===== config.mk =====
export PLATFORM = ihp-sg13g2
export DESIGN_NAME = hack_cpu_core
export DESIGN_NICKNAME = d
export VERILOG_FILES = /design/src/rtl/hack_cpu_core.sv
export SDC_FILE = /design/constraint.sdc
export NUM_CORES = 1
export LEC_CHECK = 0
export BUFFER_PORTS_ARGS = -buffer_cell sg13g2_buf_2
export CAP_MARGIN = 30
export CELL_PAD_IN_SITES_DETAIL_PLACEMENT = 1
export CELL_PAD_IN_SITES_GLOBAL_PLACEMENT = 2
export CORE_ASPECT_RATIO = 0.9
export CORE_MARGIN = 30
export CORE_UTILIZATION = 35
export DETAILED_ROUTE_END_ITERATION = 16
export GPL_TIMING_DRIVEN = 0
export PLACE_DENSITY_LB_ADDON = 0.15
export SYNTH_ARGS = -nofsm -noshare
export SYNTH_HDL_FRONTEND = slang
export SYNTH_SLANG_ARGS = --single-unit

===== constraint.sdc =====
create_clock -name clk -period 4.9 [get_ports clk]
set_input_delay 0.49 -clock clk [delete_from_list [all_inputs] [get_ports clk]]
set_output_delay 0.49 -clock clk [all_outputs]
set_load 0.01 [all_outputs]

===== src/rtl/hack_cpu_core.sv =====
// Multi-cycle Hack CPU core: FETCH / DECODE / EXEC, three cycles per instruction.
// The ALU is built in; ROM and RAM are external synchronous-read memories.
module hack_cpu_core #(
    parameter int              ADDR_W   = 15,
    parameter logic [ADDR_W-1:0] RESET_PC = '0
) (
    input  logic              clk,
    input  logic              reset,
    output logic [ADDR_W-1:0] rom_addr,
    input  logic [15:0]       rom_data,
    output logic [ADDR_W-1:0] mem_addr,
    input  logic [15:0]       mem_rdata,
    output logic [15:0]       mem_wdata,
    output logic              mem_we,
    output logic [ADDR_W-1:0] pc_dbg,
    output logic [1:0]        state_dbg
);

    typedef enum logic [1:0] {
        FETCH  = 2'd0,
        DECODE = 2'd1,
        EXEC   = 2'd2
    } state_t;

    state_t            state;
    logic [ADDR_W-1:0] pc;
    logic [15:0]       a_reg;
    logic [15:0]       d_reg;
    logic [15:0]       ir;

    logic        is_c;
    logic [15:0] alu_x, alu_y, x_z, x_n, y_z, y_n, alu_f, alu_out;
    logic        alu_zr, alu_ng, jump;
    logic        unused_ir_bits;

    assign is_c = ir[15];
    assign unused_ir_bits = ^ir[14:13];

    always_comb begin
        alu_x   = d_reg;
        alu_y   = ir[12] ? mem_rdata : a_reg;
        x_z     = ir[11] ? 16'h0000 : alu_x;
        x_n     = ir[10] ? ~x_z : x_z;
        y_z     = ir[9] ? 16'h0000 : alu_y;
        y_n     = ir[8] ? ~y_z : y_z;
        alu_f   = ir[7] ? (x_n + y_n) : (x_n & y_n);
        alu_out = ir[6] ? ~alu_f : alu_f;
        alu_zr  = (alu_out == 16'h0000);
        alu_ng  = alu_out[15];
        jump    = is_c & ((ir[2] & alu_ng) | (ir[1] & alu_zr) | (ir[0] & ~alu_ng & ~alu_zr));
    end

    // Write strobe must be combinational: the ALU result depends on mem_rdata,
    // which only becomes valid in EXEC itself.
    assign mem_we    = (state == EXEC) && is_c && ir[3];
    assign mem_wdata = alu_out;
    assign mem_addr  = a_reg[ADDR_W-1:0];
    assign rom_addr  = pc;
    assign pc_dbg    = pc;
    assign state_dbg = state;

    always_ff @(posedge clk or posedge reset) begin
        if (reset) begin
            state <= FETCH;
            pc    <= RESET_PC;
            a_reg <= 16'h0000;
            d_reg <= 16'h0000;
            ir    <= 16'h0000;
        end else begin
            unique case (state)
                FETCH: state <= DECODE;
                DECODE: begin
                    ir    <= rom_data;
                    state <= EXEC;
                end
                EXEC: begin
                    state <= FETCH;
                    if (!is_c) begin
                        a_reg <= ir;
                        pc    <= pc + 1'b1;
                    end else begin
                        if (ir[5]) a_reg <= alu_out;
                        if (ir[4]) d_reg <= alu_out;
                        // Jump target is the A value from before this instruction's update.
                        pc <= jump ? a_reg[ADDR_W-1:0] : pc + 1'b1;
                    end
                end
                default: state <= FETCH;
            endcase
        end
    end

endmodule


# == After elaboration in Yosys (flattened, before gate mapping) ==
# Index checks and enable logic that the tools add are counted.
# totals
word_cells,41
inputBits,34
output_inout_bits,64
ff_bits,65
# classes
bitwise,13
n_mux,12
reduce_logical,6
addsub,2
eq_ne,3
# ops
cell,n
$mux 16,9
$not 16->16,3
$mux 15,2
$add 16x16->16,1
$and 16x16->16,1
$logic_not 16->1,1
$add 15x1->15 const B,1
$and 1x1->1,5
$pmux 2 s2,1
$reduce_and 3->1,1
$eq 2x1->1 const B,1
$eq 2x2->1 const B,1
$logic_and 1x1->1,2
$logic_not 2->1,1
$ne 2x2->1 const B,1
$not 1->1,2
$or 1x1->1,2
$reduce_and 2->1,1

# == Depth between registers and ports, before layout ==
# Gate-level depths: netlist of the first run.
# depth
ltp_word,15
ltp_mapped,22
mapped_depth_nobuf,16

# == Worst setup path before layout of the first run ==
# OpenSTA, ideal clock, no wires.
# synth_path
path_kind,input port to flip-flop
start,input port mem_rdata[0]
end,register pc[14] (netlist: pc_dbg[14])
required_ns,4.767
path_stages,20
setup_ns,0.133
slack_ns,1.903
arrival_ns,2.863
n_path_buf,4
path_cell_list,mux2_1 > inv_1 > a22oi_1 > o21ai_1 > a221oi_1 > a21o_2 > or4_1 > buf_8 > nand3_1 > buf_4 > mux2_1 > a22oi_1 > and4_1 > mux2_1 > nand3_1 > a221oi_1 > buf_8 > buf_16 > or3_1 > nand4_1
# synth_via
elab_chain_cells,15
elab_cells_between_ends,21
cone_classes,1 x add/sub; 7 x mux; 12 x bitwise; 1 x reduce/logical
# synth_rtl
element,line,rtl
from (decl),12,"input logic [15:0] mem_rdata,"
$mux 16 *,41,alu_y = ir[12] ? mem_rdata : a_reg;
$mux 16 *,44,y_z = ir[9] ? 16'h0000 : alu_y;
$not 16->16,45,y_n = ir[8] ? ~y_z : y_z;
$mux 16 *,45,
$add 16x16->16 / $and 16x16->16 (equally long branches),46,alu_f = ir[7] ? (x_n + y_n) : (x_n & y_n);
$mux 16 *,46,
$not 16->16,47,alu_out = ir[6] ? ~alu_f : alu_f;
$mux 16 *,47,
$logic_not 16->1 / $not 1->1 (equally long branches),"48, 50",
$and 1x1->1 / $not 1->1 (equally long branches),50,jump = is_c & ((ir[2] & alu_ng) | (ir[1] & alu_zr) | (ir[0] & ~alu_ng & ~alu_zr));
$or 1x1->1 / $and 1x1->1 (equally long branches),50,
$or 1x1->1 *,50,
$and 1x1->1 *,50,
$mux 15 *,85,pc <= jump ? a_reg[ADDR_W-1:0] : pc + 1'b1;
$mux 15 *,78,if (!is_c) begin
to (signal assigned),80,pc <= pc + 1'b1;
to (signal assigned),85,
to (decl),26,logic [ADDR_W-1:0] pc;
# Mark *: on every way between the ends. The rest lies on a longest branch, timed or not.
# A chain may end at the register's enable or synchronous reset.

# == Final worst setup path of the first run ==
# layout_path
start,register ir[11]
end,register pc[0] (netlist: pc_dbg[0])
# layout_via
elab_chain_cells,14
elab_cells_between_ends,20
cone_classes,1 x add/sub; 6 x mux; 12 x bitwise; 1 x reduce/logical
# layout_rtl
element,line,rtl
from (decl),29,logic [15:0] ir;
from (signal assigned),73,ir <= rom_data;
$mux 16 *,42,x_z = ir[11] ? 16'h0000 : alu_x;
$not 16->16,43,x_n = ir[10] ? ~x_z : x_z;
$mux 16 *,43,
$add 16x16->16 / $and 16x16->16 (equally long branches),46,
$mux 16 *,46,
$not 16->16,47,
$mux 16 *,47,
$logic_not 16->1 / $not 1->1 (equally long branches),"48, 50",
$and 1x1->1 / $not 1->1 (equally long branches),50,
$or 1x1->1 / $and 1x1->1 (equally long branches),50,
$or 1x1->1 *,50,
$and 1x1->1 *,50,
$mux 15 *,85,
$mux 15 *,78,
# Marked as above.

==> results.cfg, run 1 <==
[pwr]
p_sw_frac = 0.323
switchingPower_uw = 892
powerDensity_nw_per_um2 = 226
power.total_mw = 2.76
power.internal_mw = 1.87
p_leak_nw = 1000
p_seq_frac = 0.360
ir_drop_v = 0.00314
combPwrFrac = 0.380
clock_power_share = 0.260

[min_path]
hp-class = reg2reg

[routing]
viasPerCell = 6.27
vias = 5703
drtPass1Iterations = 4
wirelength_um = 31700
postRouteAntennaNets = 0
drt_iter0_drc = 276
drc = 0
detail_route.wl_per_cell_um = 34.9

[logic_synthesis]
synth.top_cell.area_share = 0.314
synth_warnings = 1
synth_area_leaders = dfrbpq_1 31%, o21ai_1 7.1%, xnor2_1 7.1%
yosysTopAreaCell = dfrbpq_1
netlist_area_um2 = 10200
synthDistinctLibCells = 38
synth_cells = 736
synth_nets = 770
yosys_most_used_dff = dfrbpq_1
ys_seq_elements = 65
synth_area_per_cell_um2 = 13.8
ys_seq_area_frac = 0.314

[setup_path]
reg2reg_from = ir[11]
cp-startpoint = ir[11]
worst_path_max_delay_cell = xor2_1
cp_data_required_time_ns = 5.08
cp_max_fo = 8
path_cells = buf_16 -> buf_1 -> nor2b_2 -> xnor2_1 -> a22oi_1 -> o21ai_1 -> a221oi_1 -> a21o_2 -> or4_1 -> buf_8 -> nand4_1 -> nand3_1 -> a221oi_1 -> xor2_1 -> nor4_2 -> nand3_1 -> a221oi_1 -> buf_8 -> buf_8 -> buf_1 -> or3_1 -> nand3_1
reg2reg_depth = 22
timing.reg2reg.setup_slack_ns = 0.93
crit-reg2reg-capture = pc_dbg[0]
critPathCapture = pc_dbg[0]
slowest_delay_ns = 0.27
arrival_ns = 4.14
criticalPathCategory = reg2reg
endpoint_kind = flip-flop
startpoint_type = flip-flop

[finish]
mostFrequentLayoutCell = buf_2
layout-drive-gt1-share = 0.166
diodes = 0
nFillCells = 2076
area_growth_pct = 20.1
fin_nets = 931
final_cell_mix = 105 x buf_2, 102 x buf_1, 91 x nand2_1

[floorplanning]
num_rows = 42
die_x_um = 240
core_um2 = 28400
die_h_um = 222
dieArea_um2 = 53100
io_pins = 98
start_util = 0.357
tapCellCount = 0

[global_routing]
grtUsageTotal = 0.0796
grt_pass1_vias = 6172
antenna_found_initial = 0
grt_overflow = 0
grt_pass1_wl_um = 47100
grt_max_degree = 17

[clock_network]
cts_setup_buffers = 0
clockRootBuffer = buf_8
postCtsHoldBufs = 0
cts_buffer_depth = 2
clock-sinks = 65
cts_resized = 0
h-tree-depth = 4
worstSkewPairLatency_ns = 0.30
clk_pin_slew_ns = 0.03
cts_tree = built
cts-buffers-inserted = 17

[placement]
hpwl_um = 26000
portBuffers = 97
gp_congestion = 0.531

[sta]
tns_ns = 0
final-max-slew-violation-count = 0
relSlewSlack = 0.828
clock_skew_ns = 0.00957
setup_viol = 0
period_share = 0.810
drv_fanout = 1
rsz0062_at_grt = false
fmax_mhz = 252
tightest_slew_ns = 0.431
fin_crit_ns = 3.97
hold_violations = 0

[job]
drv_cap = 0

[outcome]
violations = max-fanout violations
outcome = finished with violations
## cell type report
class | count | area, µm² | share of cell area
buffer | 82 | 907 | 0.0744
clock buffer | 17 | 749 | 0.0615
clock inverter | 15 | 81.6 | 0.00670
timing repair buffer | 142 | 1210 | 0.0990
inverter | 21 | 127 | 0.0104
multi-input combinational | 568 | 5940 | 0.487
sequential | 65 | 3180 | 0.261
## metal layers
| metal | share of wire | vias to the layer above | GRT usage | wire length [µm] |
|---|---|---|---|---|
| Metal2 | 0.50 | 2717 | 0.183 | 15700 |
| Metal1 | - | 2904 | - | - |
| Metal3 | 0.49 | 80 | 0.140 | 15500 |
| Metal5 | 0.00063 | - | 0 | 20 |
| Metal4 | 0.015 | 2 | 0.000332 | 483 |
## logic make-up (layout without fill, tap and decap cells)
| group | count (synthesis) | in the layout | synth area share |
|---|---|---|---|
| and+or+nand+nor | 326 | 326 | 0.294 |
| AOI/OAI and AO/OA | 148 | 148 | 0.144 |
| buffers and inverters | 103 | 277 | 0.102 |
| DFF | 65 | 65 | 0.314 |
| xor gates and xnor gates | 60 | 60 | 0.0858 |
| muxes | 34 | 34 | 0.0608 |
## synth_stat cells (all sizes together), types with 10 or more instances
library cell   n
a21o          10
a21oi         33
a22oi         17
and2          33
buf           82
dfrbpq        65
inv           21
mux2          34
nand2         91
nand2b        20
nand3         24
nand4         22
nor2          40
nor2b         24
nor3          17
o21ai         80
or3           14
xnor2         50
xor2          10
## critical path: cells and delay by family, from the launching register on
family          cells  cell delay (ns)
compound gates      6             1.30
xor+xnor            2             0.51
buf+inv             6             0.81
flops               1             0.21
simple gates        8             1.02
## through the flow
step / instance area (µm²) / util / worst slack (ns) / hold slack [ns] / std cells
floorplan: 10200 / - / 1.90 / 0.270 / 736
global placement: 11000 / 0.388 / 1.34 / 0.279 / 833
detailed placement: 11400 / 0.400 / 0.945 / 0.289 / 878
CTS: 12200 / 0.429 / 0.923 / 0.297 / 910
global route: 12200 / 0.429 / 0.613 / 0.322 / 910
finish: 12200 / 0.429 / 0.933 / 0.290 / 910
## power by group through the flow
stage | logic (mW) | registers, mW | clock network [mW]
finish | 1.05 | 0.994 | 0.719
CTS | 1.06 | 0.994 | 0.724
global route | 1.16 | 1.01 | 0.748
floorplan | 0.687 | 0.973 | 0
detailed placement | 1.05 | 0.999 | 0
global placement | 1.01 | 0.995 | 0
## how the worst min path moves through the flow
stage                     slack (ns)            to  cells after the start         start
after floorplan                 0.27     a_reg[12]                      2     a_reg[12]
after global placement          0.28  state_dbg[0]                      1  state_dbg[1]
after detailed placement        0.29  state_dbg[0]                      1  state_dbg[1]
after CTS                       0.30  state_dbg[0]                      1  state_dbg[1]
after global routing            0.32  state_dbg[0]                      1  state_dbg[0]
final                           0.29  state_dbg[0]                      1  state_dbg[1]
Note: power is estimated with default switching activity, not from simulation.
==> run 2, diff against run 1 <==
--- a/config.mk
+++ b/config.mk
@@ -5,13 +5,14 @@
 export SDC_FILE = /design/constraint.sdc
 export NUM_CORES = 1
 export LEC_CHECK = 0
+export ABC_AREA = 1
 export BUFFER_PORTS_ARGS = -buffer_cell sg13g2_buf_2
 export CAP_MARGIN = 30
 export CELL_PAD_IN_SITES_DETAIL_PLACEMENT = 1
 export CELL_PAD_IN_SITES_GLOBAL_PLACEMENT = 2
 export CORE_ASPECT_RATIO = 0.9
 export CORE_MARGIN = 30
-export CORE_UTILIZATION = 35
+export CORE_UTILIZATION = 31
 export DETAILED_ROUTE_END_ITERATION = 16
 export GPL_TIMING_DRIVEN = 0
 export PLACE_DENSITY_LB_ADDON = 0.15
==> constraint.sdc (replaced) <==
create_clock -name clk -period 3.4 [get_ports clk]
set_input_delay 0.34 -clock clk [delete_from_list [all_inputs] [get_ports clk]]
set_output_delay 0.34 -clock clk [all_outputs]
set_load 0.01 [all_outputs]
==> run 2 against run 1 <==
The flow still finishes with violations (max-fanout violations). Area after synthesis down 16%. Combinational power up 18%. Clock-buffer cell count is the same. Clock skew shrank 0.0057 ns. Via count fell by 17%. First-iteration DRC count is 37% lower. Utilization decreased by 2.8 points. Cell count decreased by 5.1%. Setup slack got worse by 0.67 ns. Die area is 4.0% lower.
==> results.cfg, run 2 <==
[sta]
hold_violations = 0
setup_viol = 0
rsz0062_at_grt = true
final-max-slew-violation-count = 0
relSlewSlack = 0.868
finalHoldWorstSlack_ns = 0.209
drv_fanout = 1
fmax_mhz = 319
period_share = 0.922
clock_skew_ns = 0.00383
fin_crit_ns = 3.13
tightest_slew_ns = 0.330
fin_ws_ns = 0.267

[global_routing]
antenna_found_initial = 0
grtUsageTotal = 0.0695
grt_overflow = 0
grt_pass1_vias = 5132
grt_max_degree = 17
grt_pass1_wl_um = 38600

[finish]
multi_input_area_um2 = 4400
diodes = 0
fin_nets = 885
layout-drive-gt1-share = 0.204
finalNonFillerCells = 864
mostFrequentLayoutCell = nand2_1
nFillCells = 2014
seq_area_um2 = 3190
fin_util = 0.401
final_cell_mix = 124 x nand2_1, 112 x buf_1, 107 x buf_2
area_growth_pct = 27.2

[placement]
portBuffers = 97
dpl.cell_count = 803
gp_congestion = 0.503
place_ws_ns = -0.172
hpwl_um = 21900

[setup_path]
cpMostUsedCell = nand2_2
endpoint_kind = output port
slowest_delay_ns = 0.20
cp_data_required_time_ns = 3.06
cp_top_family = simple AND/OR/NAND/NOR gates
cp_max_fo = 8
criticalPathCategory = reg2out
startpoint_type = flip-flop
arrival_ns = 2.79
worst_path_max_delay_cell = dfrbpq_2
crit_buf_inv = 3

[floorplanning]
num_rows = 41
start_util = 0.315
die_h_um = 217
core_um2 = 27000
dieArea_um2 = 50900
tapCellCount = 0
die_x_um = 235
io_pins = 98

[logic_synthesis]
synth_area_leaders = dfrbpq_1 37%, nand2_1 11%, xnor2_1 9.9%
synth_warnings = 1
synth.top_cell.area_share = 0.374
ys_seq_elements = 65
synthDistinctLibCells = 27
synth_common_cells = 128 x nand2_1, 70 x o21ai_1, 67 x inv_1
yosysTopAreaCell = dfrbpq_1
synth_nets = 700
netlist_area_um2 = 8510
synthMostInstantiatedCell = nand2_1
synth_cells = 666
synth_area_per_cell_um2 = 12.8
yosys_most_used_dff = dfrbpq_1
ys_seq_area_frac = 0.374

[routing]
wirelength_um = 26700
drc = 0
detail_route.wl_per_cell_um = 30.9
postRouteAntennaNets = 0
vias = 4749
drt_iter0_drc = 173
drtPass1Iterations = 4
viasPerCell = 5.50

[clock_network]
cts_tree = built
clk_pin_slew_ns = 0.03
cts-buffers-inserted = 17
worstSkewPairLatency_ns = 0.30
clockRootBuffer = buf_8
h-tree-depth = 4
clock-sinks = 65
cts_buffer_depth = 2

[pwr]
p_leak_nw = 997
ir_drop_v = 0.0396
powerDensity_nw_per_um2 = 341

[outcome]
violations = max-fanout violations
outcome = finished with violations

[job]
drv_cap = 0

[min_path]
hp-class = in2reg
==> run 2: cell count changes after synthesis, moves of 10 or more <==
cell | previous run | this run
a22oi_1 | 17 | 7
nor2b_1 | 22 | 2
or3_1 | 14 | 0
inv_1 | 20 | 67
nand2_2 | 0 | 16
o21ai_1 | 80 | 70
nand4_1 | 22 | 0
nand2b_1 | 20 | 8
mux2_1 | 34 | 8
and2_1 | 33 | 4
nand2_1 | 91 | 128
nor2_1 | 39 | 61
a21oi_1 | 31 | 45
==> run 2: final timing paths <==
path	from	to	slack (ns)	cells after the start
worst max-delay path	ir[12]	mem_wdata[15]	0.27	26
worst min-delay path	rom_data[8]	ir[8]	0.21	3
worst max register to register	ir[12]	pc_dbg[8]	0.29	33
worst min register to register	state_dbg[0]	state_dbg[0]	0.27	1
max in group asynchronous	reset	ir[9]	2.22	5
min in group asynchronous	reset	pc_dbg[14]	0.46	3
==> run 2: cell families after synthesis <==
kind of cell	share of synthesized area
mux	0.0171
xor+xnor	0.108
simple gates	0.254
buf+inv	0.114
flops	0.374
compound gates	0.133
==> run 2: worst min-delay path: stages <==
cell and delay (ns):
buf_2 0.06, nand2_1 0.04, o21ai_1 0.04
==> run 2: timing repair <==
item | in CTS | in global routing
pin swaps | 8 | 17
setup buffers | 10 | 19
resized for setup | 2 | 22
hold buffers | 0 | 0
endpoints found under the hold margin | 0 | 0
endpoints found under the setup margin | 8 | 18
==> run 2: area by class of cell <==
type,instances,area share
timing repair buffer,166,0.132
clock inverter,15,0.00755
buffer,62,0.0513
clock buffer,17,0.0692
inverter,74,0.0394
sequential,65,0.294
multi-input combinational,465,0.406
==> run 2: metal layers <==
layer   vias up  wire length [µm]  GRT usage  share of wire
Metal1     2520                 -          -              -
Metal2     2170             14900      0.173           0.56
Metal3       59             11300      0.110           0.43
Metal4        0               413   0.000759          0.015
Metal5        -                 0          0              0
==> run 2: stage by stage <==
stage	cell area (µm²)	power, mW	TNS, ns
3_3_place_gp	9390	2.56	0
5_1_grt	10800	3.92	-0.0450
3_5_place_dp	9680	2.60	-1.29
4_1_cts	10600	3.69	0
2_1_floorplan	8510	2.09	0
6_report	10800	3.69	0
==> run 2: report_power, final <==
part | switching [mW] | total, mW | internal (mW)
combinational | 0.701 | 1.24 | 0.542
sequential | 0.116 | 1.41 | 1.30
clock | 0.315 | 1.03 | 0.717
==> run 3, diff against run 2 <==
--- a/config.mk
+++ b/config.mk
@@ -12,7 +12,7 @@
 export CELL_PAD_IN_SITES_GLOBAL_PLACEMENT = 2
 export CORE_ASPECT_RATIO = 0.9
 export CORE_MARGIN = 30
-export CORE_UTILIZATION = 31
+export CORE_UTILIZATION = 35
 export DETAILED_ROUTE_END_ITERATION = 16
 export GPL_TIMING_DRIVEN = 0
 export PLACE_DENSITY_LB_ADDON = 0.15
==> constraint.sdc (replaced) <==
create_clock -name clk -period 3.95 [get_ports clk]
set_input_delay 0.395 -clock clk [delete_from_list [all_inputs] [get_ports clk]]
set_output_delay 0.395 -clock clk [all_outputs]
set_load 0.01 [all_outputs]
==> run 3 against run 2 <==
The flow still finishes with violations (max-fanout violations). Sequential share of layout area up 0.86 points. Global-route usage up 0.39 points. Sequential power down 13%. Largest power group unchanged. Final area down 2.9%. Flip-flop and latch count unchanged. Clock skew up 0.00091 ns.
==> results.cfg, run 3 (synthesized netlist as in run 2, its figures left out) <==
[placement]
gp_congestion = 0.528
dpl.cell_count = 803
portBuffers = 97
place_ws_ns = 0.429
hpwl_um = 21300

[finish]
layout-drive-gt1-share = 0.186
mostFrequentLayoutCell = nand2_1
final_cell_mix = 128 x nand2_1, 103 x buf_2, 91 x buf_1
fin_nets = 856
diodes = 0
area_growth_pct = 23.5
finalNonFillerCells = 835

[pwr]
p_leak_nw = 825
power.total_mw = 3.08
switchingPower_uw = 933
power.internal_mw = 2.15
p_sw_frac = 0.302
ir_drop_v = 0.00216
clock_power_share = 0.287
combPwrFrac = 0.318
p_seq_frac = 0.395
powerDensity_nw_per_um2 = 294

[sta]
tns_ns = 0
period_share = 0.890
setup_viol = 0
tightest_slew_ns = 0.315
fin_crit_ns = 3.52
final-max-slew-violation-count = 0
hold_violations = 0
drv_fanout = 1
relSlewSlack = 0.874
fmax_mhz = 284
clock_skew_ns = 0.00475
rsz0062_at_grt = false
fin_ws_ns = 0.434
finalHoldWorstSlack_ns = 0.261

[job]
drv_cap = 0

[routing]
drc = 0
postRouteAntennaNets = 0
drt_iter0_drc = 186
viasPerCell = 5.65
drtPass1Iterations = 4
wirelength_um = 25600
vias = 4721
detail_route.wl_per_cell_um = 30.6

[setup_path]
arrival_ns = 3.70
crit-reg2reg-capture = pc_dbg[2]
reg2reg_depth = 31
reg2reg_from = ir[12]
critPathCapture = pc_dbg[2]
cp-startpoint = ir[12]
cp_max_fo = 8
cp_data_required_time_ns = 4.13
endpoint_kind = flip-flop
slowest_delay_ns = 0.21
criticalPathCategory = reg2reg
timing.reg2reg.setup_slack_ns = 0.43
startpoint_type = flip-flop
worst_path_max_delay_cell = dfrbpq_1

[floorplanning]
die_h_um = 208
start_util = 0.353
die_x_um = 224
num_rows = 39
io_pins = 98
tapCellCount = 0
dieArea_um2 = 46600
core_um2 = 24100

[clock_network]
worstSkewPairLatency_ns = 0.30
clock-sinks = 65
cts_tree = built
cts_buffer_depth = 2
cts-buffers-inserted = 17
clockRootBuffer = buf_8
clk_pin_slew_ns = 0.03
h-tree-depth = 4
postCtsHoldBufs = 0
cts_resized = 0
cts_setup_buffers = 0

[global_routing]
grt_overflow = 0
grt_max_degree = 17
grt_pass1_vias = 4909
grt_pass1_wl_um = 37400
grtUsageTotal = 0.0733
antenna_found_initial = 0

[min_path]
holdCritStartpoint = rom_data[0]
min_path_cells = 3
hp-class = in2reg

[outcome]
outcome = finished with violations
violations = max-fanout violations
## run 3: area by class of cell
class | instances | area, µm²
buffer | 62 | 546
clock buffer | 17 | 749
timing repair buffer | 137 | 1170
fill | 1823 | 13600
clock inverter | 15 | 81.6
multi-input combinational | 465 | 4350
sequential | 65 | 3180
inverter | 74 | 423
## run 3: how the worst min path moves through the flow
stage / to / slack (ns)
CTS: ir[0] / 0.24
floorplan: a_reg[15] / 0.27
global route: ir[15] / 0.24
global placement: state_dbg[0] / 0.26
finish: ir[0] / 0.26
detailed placement: state_dbg[0] / 0.26
## run 3: critical path: cells and delay by family (launching register included)
kind / cells / cell delay [ns]
and+or+nand+nor: 16 / 1.36
buffers and inverters: 8 / 1.00
xor gates and xnor gates: 3 / 0.44
AOI/OAI and AO/OA: 4 / 0.39
DFF: 1 / 0.21
## run 3: power by group through the flow
stage | logic [mW] | clock network, mW | registers [mW]
after floorplan | 0.593 | 0 | 1.21
after global placement | 0.969 | 0 | 1.22
after detailed placement | 1.00 | 0 | 1.23
after CTS | 1.01 | 0.897 | 1.22
after global routing | 1.10 | 0.928 | 1.24
final | 0.982 | 0.886 | 1.22
## run 3: per-stage QoR
stage	util	instance area [µm²]
4_1_cts	0.435	10500
6_report	0.435	10500
3_5_place_dp	0.401	9680
5_1_grt	0.435	10500
2_1_floorplan	-	8510
3_3_place_gp	0.389	9390
## run 3: per-layer routing
layer	up-vias	track usage	part of all wire	routed length (µm)
Metal1	2459	-	-	-
Metal5	-	0	0	0
Metal4	0	0	0.034	863
Metal2	2166	0.195	0.55	14000
Metal3	96	0.109	0.42	10700
